<file path="src/rtl/uart_apb_sequencer_if.sv">
// APB bus between the UART sequencer (master) and one APB UART slave.
//   PSEL/PENABLE/PWRITE/PADDR/PWDATA : driven by the master
//   PRDATA/PREADY/PSLVERR            : driven by the slave
// PADDR is the word address (byte address bits [11:2]).
interface uart_apb_sequencer_if;
    logic        PSEL;
    logic        PENABLE;
    logic        PWRITE;
    logic [9:0]  PADDR;
    logic [31:0] PWDATA;
    logic [31:0] PRDATA;
    logic        PREADY;
    logic        PSLVERR;

    modport master (
        output PSEL, PENABLE, PWRITE, PADDR, PWDATA,
        input  PRDATA, PREADY, PSLVERR
    );

    modport slave (
        input  PSEL, PENABLE, PWRITE, PADDR, PWDATA,
        output PRDATA, PREADY, PSLVERR
    );
endinterface

</file>
<file path="src/rtl/uart_apb_sequencer.sv">
// Autonomous APB master for one UART slave. On cfg_start it writes BAUDDIV
// and CTRL, then loops forever: read STATUS, perform at most one service
// action (clear overrun, drain one RX byte, or push one TX byte), idle for
// POLL_GAP cycles, and poll again.
// Ports:
//   PCLK, PRESETn     clock, synchronous active-low reset
//   apb               APB master side (uart_apb_sequencer_if.master)
//   cfg_start         pulse, starts configuration from IDLE only
//   tx_valid/tx_data  TX byte request, held until tx_ready
//   tx_ready          pulse, the DATA write for tx_data completed
//   rx_valid/rx_data  pulse + byte read from DATA (rx_data holds)
//   cfg_done          high once CTRL write has completed
//   ovr_err           pulse, STATUS reported TX/RX overrun
//   slv_err           sticky, some transfer completed with PSLVERR
module uart_apb_sequencer #(
    parameter logic [9:0]  BASE_WADDR = 10'h000,
    parameter logic [6:0]  CTRL_VAL   = 7'h3F,
    parameter logic [18:0] BAUD_DIV   = 19'h00010,
    parameter int unsigned POLL_GAP   = 4
) (
    input  logic                        PCLK,
    input  logic                        PRESETn,
    uart_apb_sequencer_if.master        apb,
    input  logic                        cfg_start,
    input  logic                        tx_valid,
    input  logic [7:0]                  tx_data,
    output logic                        tx_ready,
    output logic                        rx_valid,
    output logic [7:0]                  rx_data,
    output logic                        cfg_done,
    output logic                        ovr_err,
    output logic                        slv_err
);

    typedef enum logic [2:0] {
        IDLE, CFG_BAUD, CFG_CTRL, POLL, RD_DATA, WR_DATA, CLR_OVR, GAP
    } state_t;

    localparam int GAP_W = $clog2(POLL_GAP + 2);
    localparam logic [GAP_W-1:0] GAP_LAST = (POLL_GAP == 0) ? '0 : GAP_W'(POLL_GAP - 1);
    // Where a finished service pass goes: straight back to POLL when no gap.
    localparam state_t REST = (POLL_GAP == 0) ? POLL : GAP;

    localparam logic [9:0] ADDR_DATA = BASE_WADDR;
    localparam logic [9:0] ADDR_STAT = BASE_WADDR + 10'd1;
    localparam logic [9:0] ADDR_CTRL = BASE_WADDR + 10'd2;
    localparam logic [9:0] ADDR_BAUD = BASE_WADDR + 10'd4;

    state_t           state, state_nxt;
    logic             access, access_nxt;   // 0 = SETUP phase, 1 = ACCESS phase
    logic [GAP_W-1:0] gap_cnt, gap_cnt_nxt;
    logic [31:0]      wdata_q;              // payload for WR_DATA / CLR_OVR
    logic             in_xfer;
    logic             xfer_done;

    assign in_xfer   = (state != IDLE) && (state != GAP);
    assign xfer_done = in_xfer && access && apb.PREADY;

    // State register
    always_ff @(posedge PCLK) begin
        if (!PRESETn) begin
            state   <= IDLE;
            access  <= 1'b0;
            gap_cnt <= '0;
        end else begin
            state   <= state_nxt;
            access  <= access_nxt;
            gap_cnt <= gap_cnt_nxt;
        end
    end

    // Next-state logic
    always_comb begin
        state_nxt   = state;
        access_nxt  = access;
        gap_cnt_nxt = '0;
        case (state)
            IDLE: begin
                if (cfg_start) state_nxt = CFG_BAUD;
            end
            GAP: begin
                if (gap_cnt == GAP_LAST) state_nxt = POLL;
                else                     gap_cnt_nxt = gap_cnt + 1'b1;
            end
            default: begin
                if (!access) begin
                    access_nxt = 1'b1;
                end else if (apb.PREADY) begin
                    access_nxt = 1'b0;
                    case (state)
                        CFG_BAUD: state_nxt = CFG_CTRL;
                        CFG_CTRL: state_nxt = POLL;
                        POLL: begin
                            // One action per pass: overrun clear beats RX beats TX.
                            if (|apb.PRDATA[3:2])                 state_nxt = CLR_OVR;
                            else if (apb.PRDATA[1])               state_nxt = RD_DATA;
                            else if (tx_valid && !apb.PRDATA[0])  state_nxt = WR_DATA;
                            else                                  state_nxt = REST;
                        end
                        default:  state_nxt = REST;
                    endcase
                end
            end
        endcase
    end

    // APB output decode; address and data are fixed for the whole transfer
    // because they depend only on the state, which holds through ACCESS.
    always_comb begin
        apb.PSEL    = in_xfer;
        apb.PENABLE = in_xfer && access;
        apb.PWRITE  = 1'b0;
        apb.PADDR   = '0;
        apb.PWDATA  = '0;
        case (state)
            CFG_BAUD: begin
                apb.PWRITE = 1'b1;
                apb.PADDR  = ADDR_BAUD;
                apb.PWDATA = {13'b0, BAUD_DIV};
            end
            CFG_CTRL: begin
                apb.PWRITE = 1'b1;
                apb.PADDR  = ADDR_CTRL;
                apb.PWDATA = {25'b0, CTRL_VAL};
            end
            POLL:    apb.PADDR = ADDR_STAT;
            RD_DATA: apb.PADDR = ADDR_DATA;
            WR_DATA: begin
                apb.PWRITE = 1'b1;
                apb.PADDR  = ADDR_DATA;
                apb.PWDATA = wdata_q;
            end
            CLR_OVR: begin
                apb.PWRITE = 1'b1;
                apb.PADDR  = ADDR_STAT;
                apb.PWDATA = wdata_q;
            end
            default: ;
        endcase
    end

    // Completion side effects: pulses, captured data, sticky flags
    always_ff @(posedge PCLK) begin
        if (!PRESETn) begin
            tx_ready <= 1'b0;
            rx_valid <= 1'b0;
            rx_data  <= '0;
            cfg_done <= 1'b0;
            ovr_err  <= 1'b0;
            slv_err  <= 1'b0;
            wdata_q  <= '0;
        end else begin
            tx_ready <= 1'b0;
            rx_valid <= 1'b0;
            ovr_err  <= 1'b0;
            if (xfer_done) begin
                if (apb.PSLVERR) slv_err <= 1'b1;
                case (state)
                    CFG_CTRL: cfg_done <= 1'b1;
                    POLL: begin
                        if (|apb.PRDATA[3:2]) begin
                            ovr_err <= 1'b1;
                            wdata_q <= {28'b0, apb.PRDATA[3:2], 2'b00};
                        end else if (!apb.PRDATA[1] && tx_valid && !apb.PRDATA[0]) begin
                            wdata_q <= {24'b0, tx_data};
                        end
                    end
                    RD_DATA: begin
                        rx_data  <= apb.PRDATA[7:0];
                        rx_valid <= 1'b1;
                    end
                    WR_DATA: tx_ready <= 1'b1;
                    default: ;
                endcase
            end
        end
    end

endmodule

</file>
<file path="src/flat_wrapper.sv">
// flat-port wrapper written by rule: the top's interface ports become plain ports
module uart_apb_sequencer_flat 
#(
    parameter logic [9:0]  BASE_WADDR = 10'h000,
    parameter logic [6:0]  CTRL_VAL   = 7'h3F,
    parameter logic [18:0] BAUD_DIV   = 19'h00010,
    parameter int unsigned POLL_GAP   = 4
)
  (PCLK, PRESETn, cfg_start, tx_valid, tx_data, tx_ready, rx_valid, rx_data, cfg_done, ovr_err, slv_err, apb_PSEL, apb_PENABLE, apb_PWRITE, apb_PADDR, apb_PWDATA, apb_PRDATA, apb_PREADY, apb_PSLVERR);
  uart_apb_sequencer_if apb_i ();
  input  logic PCLK;
  input  logic PRESETn;
  input  logic cfg_start;
  input  logic tx_valid;
  input  logic [7:0] tx_data;
  output logic tx_ready;
  output logic rx_valid;
  output logic [7:0] rx_data;
  output logic cfg_done;
  output logic ovr_err;
  output logic slv_err;
  output wire logic [$bits(apb_i.PSEL)-1:0] apb_PSEL;
  output wire logic [$bits(apb_i.PENABLE)-1:0] apb_PENABLE;
  output wire logic [$bits(apb_i.PWRITE)-1:0] apb_PWRITE;
  output wire logic [$bits(apb_i.PADDR)-1:0] apb_PADDR;
  output wire logic [$bits(apb_i.PWDATA)-1:0] apb_PWDATA;
  input wire logic [$bits(apb_i.PRDATA)-1:0] apb_PRDATA;
  input wire logic [$bits(apb_i.PREADY)-1:0] apb_PREADY;
  input wire logic [$bits(apb_i.PSLVERR)-1:0] apb_PSLVERR;
  assign apb_PSEL = apb_i.PSEL;
  assign apb_PENABLE = apb_i.PENABLE;
  assign apb_PWRITE = apb_i.PWRITE;
  assign apb_PADDR = apb_i.PADDR;
  assign apb_PWDATA = apb_i.PWDATA;
  assign apb_i.PRDATA = apb_PRDATA;
  assign apb_i.PREADY = apb_PREADY;
  assign apb_i.PSLVERR = apb_PSLVERR;
  uart_apb_sequencer #(.BASE_WADDR(BASE_WADDR), .CTRL_VAL(CTRL_VAL), .BAUD_DIV(BAUD_DIV), .POLL_GAP(POLL_GAP)) u_core (.PCLK(PCLK), .PRESETn(PRESETn), .apb(apb_i), .cfg_start(cfg_start), .tx_valid(tx_valid), .tx_data(tx_data), .tx_ready(tx_ready), .rx_valid(rx_valid), .rx_data(rx_data), .cfg_done(cfg_done), .ovr_err(ovr_err), .slv_err(slv_err));
endmodule
</file>
<file path="config.mk">
export PLATFORM = asap7
export DESIGN_NAME = uart_apb_sequencer_flat
export DESIGN_NICKNAME = d
export VERILOG_FILES = /design/src/rtl/uart_apb_sequencer_if.sv /design/src/rtl/uart_apb_sequencer.sv /design/src/flat_wrapper.sv
export SDC_FILE = /design/constraint.sdc
export NUM_CORES = 1
export LEC_CHECK = 0
export ABC_CLOCK_PERIOD_IN_PS = 370
export BUFFER_PORTS_ARGS = -buffer_cell BUFx2_ASAP7_75t_R
export CAP_MARGIN = 20
export CORE_MARGIN = 3
export CORE_UTILIZATION = 30
export CORNER = BC
export CTS_CLUSTER_DIAMETER = 20
export DETAILED_ROUTE_END_ITERATION = 7
export PLACE_DENSITY = 0.57
export SETUP_SLACK_MARGIN = 30.0
export SLEW_MARGIN = 10
export SYNTH_ARGS = -nofsm -noshare
export SYNTH_HDL_FRONTEND = slang
export SYNTH_SLANG_ARGS = --single-unit
</file>
<file path="constraint.sdc">
# times in ps, capacitances in fF
create_clock -name PCLK -period 370 [get_ports PCLK]
set_clock_uncertainty 10 [all_clocks]
set_input_delay 74 -clock PCLK [delete_from_list [all_inputs] [get_ports PCLK]]
set_output_delay 74 -clock PCLK [all_outputs]
set_load 5 [all_outputs]
</file>
=== Yosys cells after proc, flatten, opt, wreduce, memory -nomap -nowiden ===
Cells that the tools add are included.

* Register bits after elaboration: 52
* Input bits: 46
* Output and inout bits: 58
* Logic and storage cells: 69

* Add/subtract/negate cells: 1
* Eq/ne operators: 11
* Muxes and demuxes: 19
* Bitwise gates (word level): 2
* Reductions and logical operators: 26

{| class="wikitable"
|+ Operator list
! operator !! number
|-
| 32-bit one-hot mux with 3 select lines || 1
|-
| 32-bit two-way mux || 2
|-
| 3-bit two-way mux || 6
|-
| 3-bit one-hot mux with 3 select lines || 2
|-
| 3-bit == test, second input constant || 4
|-
| 3-bit by 2-bit == test with 1-bit output, second input constant || 3
|-
| 3-bit nonzero test || 3
|-
| 2-bit AND reduction || 4
|-
| 2-bit OR reduction || 4
|-
| 1-bit logical AND || 6
|-
| 1-bit two-way mux || 6
|-
| 3-bit one-hot mux with 2 select lines || 1
|-
| 3-bit AND reduction || 2
|-
| 4-bit AND reduction || 1
|-
| 4-bit OR reduction || 1
|-
| 3-bit by 1-bit adder with 3-bit output, second input constant || 1
|-
| 3-bit by 1-bit == test with 1-bit output, second input constant || 1
|-
| 3-bit logical NOT || 1
|-
| 3-bit inequality test, second input constant || 1
|-
| 3-bit OR reduction || 1
|-
| 1-bit logical NOT || 2
|-
| 2-bit two-way mux || 1
|-
| 2-bit by 1-bit inequality test with 1-bit output, second input constant || 1
|-
| 2-bit inequality test, second input constant || 1
|-
| other kinds (2) || 3
|}

=== Longest topological paths before layout ===
Gate-level depths: netlist of run 1.

* Depth after elaboration: 9
* Mapped depth: 6
* Mapped depth without buffers: 4

=== Least setup slack after synthesis of run 1 ===
No wires, ideal clock.

* Path kind: reg2out
* Start: register u_core.state[1]
* End: output port apb_PWDATA[6]
* Arrival time: 133.0 ps
* Required time: 286.0 ps
* Path slack: 153.0 ps
* Stages on the path, launching flop included: 4
* Path buffers: 1
* Path through: DFFHQNx1 -> BUFx2 -> XOR2x2 -> AND3x1

* Cells in the longest elaborated chain, start to end: 3
* Elaborated cells on any way between the ends: 6
* Those cells by class: eq/ne: 4; mux: 1; reduce/logical: 1

{| class="wikitable"
|+ RTL lines
! element !! line !! text
|-
| start, declared || uart_apb_sequencer.sv:49 || <nowiki>state_t state, state_nxt;</nowiki>
|-
| start signal, assigned || uart_apb_sequencer.sv:66 || <nowiki>state <= state_nxt;</nowiki>
|-
| 3-bit == test || uart_apb_sequencer.sv:115 || <nowiki>case (state)</nowiki>
|-
| 2-bit OR reduction (no line) || - ||
|-
| 32-bit one-hot mux with 3 select lines (*) || uart_apb_sequencer.sv:115 ||
|-
| end, declared || flat_wrapper.sv:26 || <nowiki>output wire logic [$bits(apb_i.PWDATA)-1:0] apb_PWDATA;</nowiki>
|}

Every way passes the cells marked *; elsewhere a longest branch is shown, timed or not.

=== Worst setup path after layout of run 1 ===
* Start: register u_core.state[0]
* End: output port apb_PWDATA[3]

Same word-level chain as after synthesis.

==> metrics.yaml, run 1 <==
r2r_end: "u_core.rx_data[2]$_SDFFE_PN0P_"
crit_path_start: "u_core.state[0]$_SDFFE_PN0P_"
wl_m3_um: 207
boundaryPins: 104
yosys.area_share.adder_pct: 0
hold_start: "u_core.gap_cnt[0]$_SDFF_PP0_"
synth_comb_area_leader: "simple AND/OR/NAND/NOR gates"
path_buf_inv: 2
endpoint_kind: "primary output"
portBuffers: 48
path_clk_slew_ps: 33
slew-limit-headroom_pct: 67.6
p_leak_nw: 16.3
post-cts-setup-buffer-count: 0
num_vias: 1691
hold_viol_final: 0
synth_top_area_cell: "DFFHQNx1"
worst_ep_required_time_ps: 286
synth_top_area_share_pct: 34.8
synth_compound_area_share_pct: 21.3
syn_to_final_growth_pct: 16.4
initial_core_util_pct: 31.8
cts-root-buf: "BUFx2"
yosysMostFrequentCell: "BUFx2"
fmax_mhz: 3210
grt-ovfl-total: 0
rsz0062_at_grt: "false"
n_fill_cell: 418
async_flop_share_pct: 0
drive_gt1_share_pct: 42.2
yosysUniqueCellTypes: 27
grt_max_degree: 30
drtPass1Iterations: 4
worst-setup-path-type: "register to primary output"
reg2reg_from: "u_core.state[1]$_SDFFE_PN0P_"
syn-cell-area_um2: 23.4
die_h_um: 14.8
dpl_cell_area_um2: 27.0
wl_m2_um: 232
synth_common_cells: "BUFx2, INVx1, DFFHQNx1"
holdBufCountCts: 0
multiInputGateArea_um2: 10.7
crit_chain: "INVx1, AND3x1, AO21x1, OA21x2, BUFx2"
path_delay_family: "flip-flops"
insertion_delay_ps: 38
ant_nets: 0
antennaDiodeCount: 0
drv_slew: 0
cap_violations: 0
wirelength_um: 647
cts_buffer_depth: 2
grt_pass1_wl_um: 921
min_path_type: "register to register"
regArea_um2: 8.16
crit_cells: 5
status: "finished, final reports clean"
ys_seq_area_share_pct: 34.8
critPathMaxFanout: 11
gp_congestion: 0.521
synthXorXnorAreaFrac_pct: 2.05
cts_tree: "done"
synth_simple_gate_area_share_pct: 22.2
nNetsFinal: 292
hpwl_um: 534
core_area_um2: 73.7
synth.area.top_cells: "DFFHQNx1, BUFx2, OA21x2"
drc: 0
syn_inst: 203
grt.total_usage_pct: 3.37
htree_levels: 1
avgSynthCellArea_um2: 0.115
numCtsBuffers: 3
fp.dieW_um: 14.8
initialDrtViolationCount: 51
num_rows: 31
fin_area_um2: 27.3
post_drt_via_cell_ratio: 5.53
routed-wl-m4_um: 137
ys_warn_count: 1
crit_arrival_ps: 228
min_period_ps: 312
die_area_um2: 220
power_density_mw_per_mm2: 14600
finalSetupTns_ps: 0
grt_pass1_vias: 1587
min_period_over_period_pct: 84.2
cts_resized: 0
rrSetupSlack_ps: 130
worstMarginPinSlew_ps: 104
ir_worst_vdd_v: 0.00330
setup_violations: 0
slowest_delay_ps: 67
crit_end: "apb_PWDATA[3]"
clock_sinks: 28
worstRegToRegCells: 4
ys_ff_latch: 28
wire_per_inst_um: 2.11
synth_ff_type: "DFFHQNx1"
cp-start-kind: "register"
crit_slowest_cell: "DFFHQNx1"
[cells by family after synthesis]
group | count (synthesis)
buffers and inverters | 74
flip-flops | 28
AND/OR/NAND/NOR | 53
AO/OA/AOI/OAI | 44
XOR/XNOR | 3
other | 1
[metrics by stage]
stage	total power [mW]	utilization, %	hold WS, ps	worst slack, ps	std cells
floorplan	0.323	-	31.4	153	233
global placement	0.360	36.7	32.6	104	303
detailed placement	0.361	36.7	33.6	103	303
CTS	0.403	37.0	35.3	55.7	306
global route	0.414	37.0	36.6	47.7	306
finish	0.398	37.0	35.1	58.3	306
[layout by cell type, fill, tap and decap left out, types with 2 or more instances in the layout]
master    count
NAND3x1       2
AND4x1        6
INVx1        32
OA21x2       23
AND3x1       10
OR5x1         2
AND2x2        6
AND5x1        4
OR3x1         3
NAND2x1       9
AO21x1        4
BUFx2        51
XOR2x2        3
NOR2x1        4
DFFHQNx1     28
OR4x1         4
OA31x2        2
OA211x2      13
TIELOx1      31
[where the power goes]
group          leakage, nW  switching [mW]  total (mW)  internal (mW)
logic                 11.5           0.125       0.208         0.0829
registers             4.61          0.0174       0.145          0.128
clock network        0.130          0.0337      0.0449         0.0112
total                 16.3           0.176       0.398          0.222
[sequential cells by signal (all words and copies together) (netlist names)]
signal and count:
u_core.rx_data 8, u_core.wdata_q 8, u_core.gap_cnt 3, u_core.state 3, u_core.access 1, u_core.cfg_done 1, u_core.ovr_err 1, u_core.rx_valid 1
u_core.slv_err 1, u_core.tx_ready 1
[layer usage]
metal	vias up	track usage, %	share of wire, %
M1	700	-	-
M2	836	5.92	36
M3	115	4.65	32
M4	40	4.37	21
M5	0	2.18	11
M6	0	0	0
M7	-	0	0
[layout make-up]
class | instances | share of cell area [%]
well taps | 62 | 6.63
multi-input cells | 100 | 39.1
repair buffers | 49 | 13.2
tie cells | 31 | 4.97
inverters | 33 | 5.35
flip-flops and latches | 28 | 29.9
clock buffers | 3 | 0.802
[how the worst min path moves through the flow]
stage,endpoint,cells after the start
floorplan,u_core.gap_cnt[0]$_SDFF_PP0_,1
global placement,u_core.gap_cnt[0]$_SDFF_PP0_,1
detailed placement,u_core.gap_cnt[0]$_SDFF_PP0_,1
CTS,u_core.gap_cnt[2]$_SDFF_PP0_,2
global route,u_core.gap_cnt[0]$_SDFF_PP0_,1
finish,u_core.gap_cnt[0]$_SDFF_PP0_,1
No activity file was read; power rests on OpenSTA's default activity.
==> inputs of run 2 (changes only) <==
- ABC_AREA: unset -> 1
- ABC_CLOCK_PERIOD_IN_PS: 370 -> 295
- PLACE_DENSITY: 0.57 -> 0.56
- clock period: 370 -> 295 ps (I/O delays scaled with it)
==> run 2 against run 1 <==
Effect of this change:
- combinational power rose by 57%
- core utilization up 0.36 points
- global-route usage about the same
- first-iteration DRC count fell by 69%
- die area rose by 3.9%
- sequential share of layout area fell by 2.0 points
- sequential power up 21%
- critical path depth stayed put
- power increased by 43%
==> metrics.yaml, run 2 <==
nNetsFinal: 313  # +7.2%
rsz0062_at_grt: "true"
gp_congestion: 0.509  # -2.4%
endpoint_kind: "primary output"
grt_pass1_vias: 1791  # +13%
switching_share_pct: 46.7  # +2.5 points
p_sw_uw: 266  # +51%
path_clk_slew_ps: 37  # +3 ps
grt_pass1_wl_um: 949  # +3.0%
hpwl_um: 542  # +1.4%
min_period_ps: 257
cts_buffer_depth: 2  # unchanged
fp.dieW_um: 15.1  # +1.9%
clock_sinks: 28  # unchanged
yosysUniqueCellTypes: 23  # -15%
die_area_um2: 229  # +3.9%
biggestRegsByFlops: "u_core.rx_data: 8 flops, u_core.wdata_q: 8 flops"
p_comb_share_pct: 57.5  # +5.2 points
setup_violations: 0  # unchanged
status: "finished, final reports clean"
antennaDiodeCount: 0  # unchanged
layout_commonest_cell: "BUFx2"
wire_per_inst_um: 1.94  # -8.4%
worst_ep_required_time_ps: 226  # -60 ps
syn-cell-area_um2: 25.0  # +6.6%
die_h_um: 15.1  # +1.9%
place_ws_ps: 54.0  # -48.9 ps
core_area_um2: 78.4  # +6.4%
slew-limit-headroom_pct: 74.4  # +6.8 points
cts_tree: "done"
drv_slew: 0  # unchanged
yosysMostFrequentCell: "INVx1"
grt.total_usage_pct: 3.39  # +0.018 points
num_vias: 1733  # +2.5%
post-route-util_pct: 37.4  # +0.36 points
worstMarginPinSlew_ps: 81.8  # -21.8 ps
cap_violations: 0  # unchanged
cts-root-buf: "BUFx2"
ir_worst_vdd_v: 0.00347  # +5.4%
ys_ff_latch: 28  # unchanged
portBuffers: 48  # unchanged
drive_gt1_share_pct: 35.7  # -6.5 points
worst-setup-path-type: "register to primary output"
synth_ff_type: "DFFHQNx1"
p_leak_nw: 16.5  # +1.3%
p_seq_share_pct: 30.7  # -5.8 points
async_flop_share_pct: 0  # unchanged
p_int_uw: 303  # +37%
ys_seq_area_share_pct: 32.7  # -2.2 points
finalSetupTns_ps: 0  # unchanged
drtPass1Iterations: 2  # -2
grt_max_degree: 19  # -37%
insertion_delay_ps: 40  # +2 ps
grt-ovfl-total: 0  # unchanged
drc: 0  # unchanged
synth_top_area_share_pct: 32.7  # -2.2 points
wirelength_um: 639  # -1.2%
fmax_mhz: 3890
synth.area.top_cells: "DFFHQNx1, BUFx2, AOI21x1"
layout_common_cells: "BUFx2, INVx1, TIELOx1, DFFHQNx1"
initial_core_util_pct: 31.9  # +0.062 points
holdBufCountCts: 0  # unchanged
min_path_type: "register to register"
initialDrtViolationCount: 16  # -69%
ant_nets: 0  # unchanged
ys_warn_count: 1  # unchanged
numCtsBuffers: 3  # unchanged
htree_levels: 1  # unchanged
cp-start-kind: "register"
avgSynthCellArea_um2: 0.116  # +0.18%
boundaryPins: 104  # unchanged
critPathMaxFanout: 5  # -6
post_drt_via_cell_ratio: 5.25  # -5.0%
synth_common_cells: "INVx1, BUFx2, DFFHQNx1"
n_fill_cell: 474  # +13%
syn_to_final_growth_pct: 17.3
p_clk_share_pct: 11.8  # +0.5 points
crit_arrival_ps: 188  # -40 ps
synth_top_area_cell: "DFFHQNx1"
syn_inst: 216  # +6.4%
power_density_mw_per_mm2: 19400  # +33%
hold_viol_final: 0  # unchanged
finalWorstSetupSlack_ps: 38.2  # -20.1 ps
num_rows: 32  # +3.2%
min_period_over_period_pct: 87.1
## run 2: changes by cell type after synthesis, moves of 5 or more
| cell | change |
|---|---|
| OA211x2 | -13 |
| BUFx2 | -6 |
| OAI21x1 | +7 |
| AND3x1 | +5 |
| AND4x1 | -6 |
| NOR2x1 | +12 |
| AOI21x1 | +15 |
| AOI211x1 | +6 |
| NAND2x2 | +5 |
| OA21x2 | -7 |
## run 2: metrics by stage
step / cell area (um2) / total power [mW] / hold WS (ps) / instances
finish: 29.3 / 0.569 / 27.6 / 330
global placement: 28.3 / 0.481 / 26.0 / 320
detailed placement: 28.3 / 0.481 / 26.5 / 320
global route: 29.3 / 0.590 / 27.8 / 330
floorplan: 26.3 / 0.436 / 25.1 / 246
CTS: 29.1 / 0.568 / 28.2 / 329
## run 2: metal layers
layer  track usage [%]  vias to the layer above  wire, um
M2                5.07                      855       178
M7                   0                        -         0
M5                2.30                        0        78
M1                   -                      711         -
M4                2.63                       63        88
M3                6.71                      104       294
M6                   0                        0         0
## run 2: repair_timing
| action | in CTS | in global routing |
|---|---|---|
| setup buffers | 5 | 1 |
| setup endpoints to repair | 8 | 5 |
| gates resized for setup | 3 | 1 |
| gates cloned | 0 | 0 |
| pin swaps | 1 | 0 |
## run 2: cell type report
| type | instances | area, um2 | share of cell area, % |
|---|---|---|---|
| flip-flops and latches | 28 | 8.19 | 28.0 |
| clock buffers | 4 | 0.335 | 1.14 |
| multi-input cells | 108 | 11.6 | 39.5 |
| repair buffers | 55 | 4.11 | 14.0 |
| inverters | 40 | 1.87 | 6.37 |
| tie cells | 31 | 1.36 | 4.63 |
| well taps | 64 | 1.87 | 6.37 |
## run 2: path summary, 6_finish.rpt
check                                               startpoint                             end  slack, ps  cells after the start
worst max-delay path              u_core.state[0]$_SDFFE_PN0P_                   apb_PWDATA[0]         38                      5
worst min-delay path            u_core.wdata_q[3]$_SDFFE_PN0P_  u_core.wdata_q[3]$_SDFFE_PN0P_         28                      1
worst max register to register    u_core.state[2]$_SDFFE_PN0P_  u_core.wdata_q[1]$_SDFFE_PN0P_         95                      6
worst min register to register  u_core.wdata_q[3]$_SDFFE_PN0P_  u_core.wdata_q[3]$_SDFFE_PN0P_         28                      1
## run 2: power by group through the flow
| stage | Combinational [mW] | Clock, mW | Sequential [mW] |
|---|---|---|---|
| finish | 0.327 | 0.0673 | 0.175 |
| detailed placement | 0.297 | 0 | 0.184 |
| global placement | 0.297 | 0 | 0.183 |
| floorplan | 0.267 | 0 | 0.169 |
| global route | 0.342 | 0.0722 | 0.176 |
| CTS | 0.324 | 0.0691 | 0.175 |
## run 2: logic make-up (layout without fill, tap and decap cells)
logic type | count (synthesis) | count (layout) | synth area share [%]
flip-flops | 28 | 28 | 32.7
buffers and inverters | 79 | 99 | 21.1
AO/OA/AOI/OAI | 50 | 50 | 23.2
AND/OR/NAND/NOR | 58 | 58 | 22.8
other | 1 | 31 | 0.175
## run 2: critical path, stage by stage (launching register included)
cell      delay [ps]
DFFHQNx2          59
INVx2             13
NAND2x1           18
AND2x4            21
OA21x2            16
BUFx2             19
==> inputs of run 3 (changes only) <==
- ABC_CLOCK_PERIOD_IN_PS: 295 -> 240
- clock period: 295 -> 240 ps (I/O delays scaled with it)
==> run 3 against run 2 <==
Effect of this change:
- the flow now finishes with violations (setup timing)
- die area unchanged
- largest cell class unchanged
- power up 39%
- cell area up 4.8%
==> metrics.yaml, run 3 (synthesized netlist as in run 2, its figures left out) <==
antennaDiodeCount: 0  # unchanged
wirelength_um: 639  # unchanged
critPathMaxFanout: 5  # unchanged
slew-limit-headroom_pct: 74.6  # +0.16 points
ir_worst_vdd_v: 0.00513  # +48%
insertion_delay_ps: 38  # -2 ps
min_period_over_period_pct: 101
boundaryPins: 104  # unchanged
cts_buffer_depth: 2  # unchanged
regArea_um2: 8.21  # +0.18%
r2r_end: "u_core.state[2]$_SDFFE_PN0P_"
initial_core_util_pct: 31.9  # unchanged
wl_m2_um: 178  # unchanged
worst-setup-path-type: "register to primary output"
power_density_mw_per_mm2: 25700  # +32%
finalWorstSetupSlack_ps: -1.30  # -39.5 ps
n_fill_cell: 436  # -8.0%
drv_slew: 0  # unchanged
violations: "setup timing"
drc: 0  # unchanged
status: "finished, violations left"
initialDrtViolationCount: 32  # +16
die_area_um2: 229  # unchanged
cts-root-buf: "BUFx2"
num_vias: 1738  # +0.29%
drtPass1Iterations: 4  # +2
setup_violations: 2  # +2
hold_start: "PRESETn"
cap_violations: 0  # unchanged
clock_sinks: 28  # unchanged
drive_gt1_share_pct: 39.3  # +3.6 points
reg2reg_from: "u_core.state[0]$_SDFFE_PN0P_"
hold_viol_final: 0  # unchanged
place_ws_ps: 23.7  # -30.2 ps
rsz0062_at_grt: "true"
gp_congestion: 0.499  # -2.0%
biggestRegsByFlops: "u_core.rx_data: 8 flops, u_core.wdata_q: 8 flops"
layout_commonest_cell: "BUFx2"
min_period_ps: 241
die_h_um: 15.1  # unchanged
fp.dieW_um: 15.1  # unchanged
wl_m3_um: 298  # +1.4%
p_leak_nw: 18.3  # +11%
holdPathStages: 3  # +2
grt_max_degree: 19  # unchanged
min_path_type: "input pin to register"
nNetsFinal: 320  # +2.2%
grt.total_usage_pct: 3.38  # -0.0083 points
layout_common_cells: "BUFx2, INVx1, TIELOx1, DFFHQNx1"
endpoint_kind: "primary output"
holdBufCountCts: 0  # unchanged
dp.cells: 324  # +1.3%
post-route-util_pct: 39.2  # +1.8 points
core_area_um2: 78.4  # unchanged
highest_layer: "M5"
grt-ovfl-total: 0  # unchanged
wire_per_inst_um: 1.90  # -1.8%
portBuffers: 48  # unchanged
holdPathEnd: "u_core.wdata_q[3]$_SDFFE_PN0P_"
numCtsBuffers: 3  # unchanged
post_drt_via_cell_ratio: 5.17  # -1.5%
htree_levels: 1  # unchanged
ant_nets: 0  # unchanged
routed-wl-m4_um: 81  # -8.0%
multiInputGateArea_um2: 11.7  # +1.5%
path_clk_slew_ps: 34  # -2 ps
cp-start-kind: "register"
syn_to_final_growth_pct: 22.9
num_rows: 32  # unchanged
rrSetupSlack_ps: 31  # -64 ps
hpwl_um: 545  # +0.68%
worstRegToRegCells: 10  # +4
hold_slack_ps: 19.4  # -8.21 ps
grt_pass1_wl_um: 952  # +0.32%
worst_ep_required_time_ps: 182  # -44 ps
worstMarginPinSlew_ps: 81.3  # -0.500 ps
grt_pass1_vias: 1795  # +0.22%
crit_arrival_ps: 183  # -5 ps
instances_no_fill: 336  # +1.8%
cts_tree: "done"
fmax_mhz: 4140
## run 3: cell types whose count changed in the layout (fill, tap and decap cells not counted)
cell / before / now
BUFx2: 51 / 40
BUFx3: 7 / 16
BUFx6f: 0 / 9
NAND2x1: 13 / 10
NAND2x2: 5 / 8
INVx1: 34 / 32
INVx2: 4 / 6
BUFx4f: 1 / 0
DFFHQNx1: 26 / 25
DFFHQNx2: 2 / 3
## run 3: where the power goes
part           internal (mW)  leakage [nW]  switching, mW
sequential             0.196          4.74         0.0182
clock                 0.0173         0.130         0.0522
combinational          0.231          13.4          0.275
## run 3: how the worst max path moves through the flow
stage | start | endpoint | slack, ps | cells after the start
6_report | u_core.state[0]$_SDFFE_PN0P_ | apb_PWDATA[6] | -1 | 6
5_1_grt | u_core.state[0]$_SDFFE_PN0P_ | apb_PWDATA[7] | -7 | 6
4_1_cts | u_core.state[0]$_SDFFE_PN0P_ | apb_PWDATA[7] | -0.4 | 6
3_5_place_dp | u_core.state[0]$_SDFFE_PN0P_ | apb_PWDATA[1] | 24 | 5
3_3_place_gp | u_core.state[0]$_SDFFE_PN0P_ | apb_PWDATA[1] | 23 | 5
2_1_floorplan | u_core.state[0]$_SDFFE_PN0P_ | apb_PWDATA[0] | 36 | 6
## run 3: metrics by stage
stage	setup TNS [ps]	power (mW)	area (um2)
finish	-2.57	0.790	30.7
global route	-45.3	0.817	30.7
CTS	-0.459	0.798	30.7
detailed placement	0	0.606	28.7
global placement	0	0.606	28.7
floorplan	0	0.536	26.3
## run 3: repair_timing
action | 4_1_cts | 5_1_grt
endpoints found under the setup margin | 14 | 17
pin swaps | 4 | 0
setup buffers | 9 | 0
gates resized for setup | 39 | 0
## run 3: critical path: stages, from the launching register on
cell and delay [ps]:
DFFHQNx2 60, NAND2x2 15, INVx2 6, NOR2x1 10, BUFx3 16, AND3x1 17
BUFx3 17
## run 3: area by class of cell
type | instances | share of cell area (%)
multi-input cells | 108 | 38.2
flip-flops and latches | 28 | 26.7
repair buffers | 62 | 17.6
inverters | 40 | 6.18
well taps | 64 | 6.08
tie cells | 31 | 4.42
clock buffers | 3 | 0.713
## run 3: routing by layer
metal	up-vias	global-route usage, %
M7	-	0
M6	0	0
M5	0	2.32
M4	60	2.51
M3	95	6.88
M2	859	4.92
M1	724	-
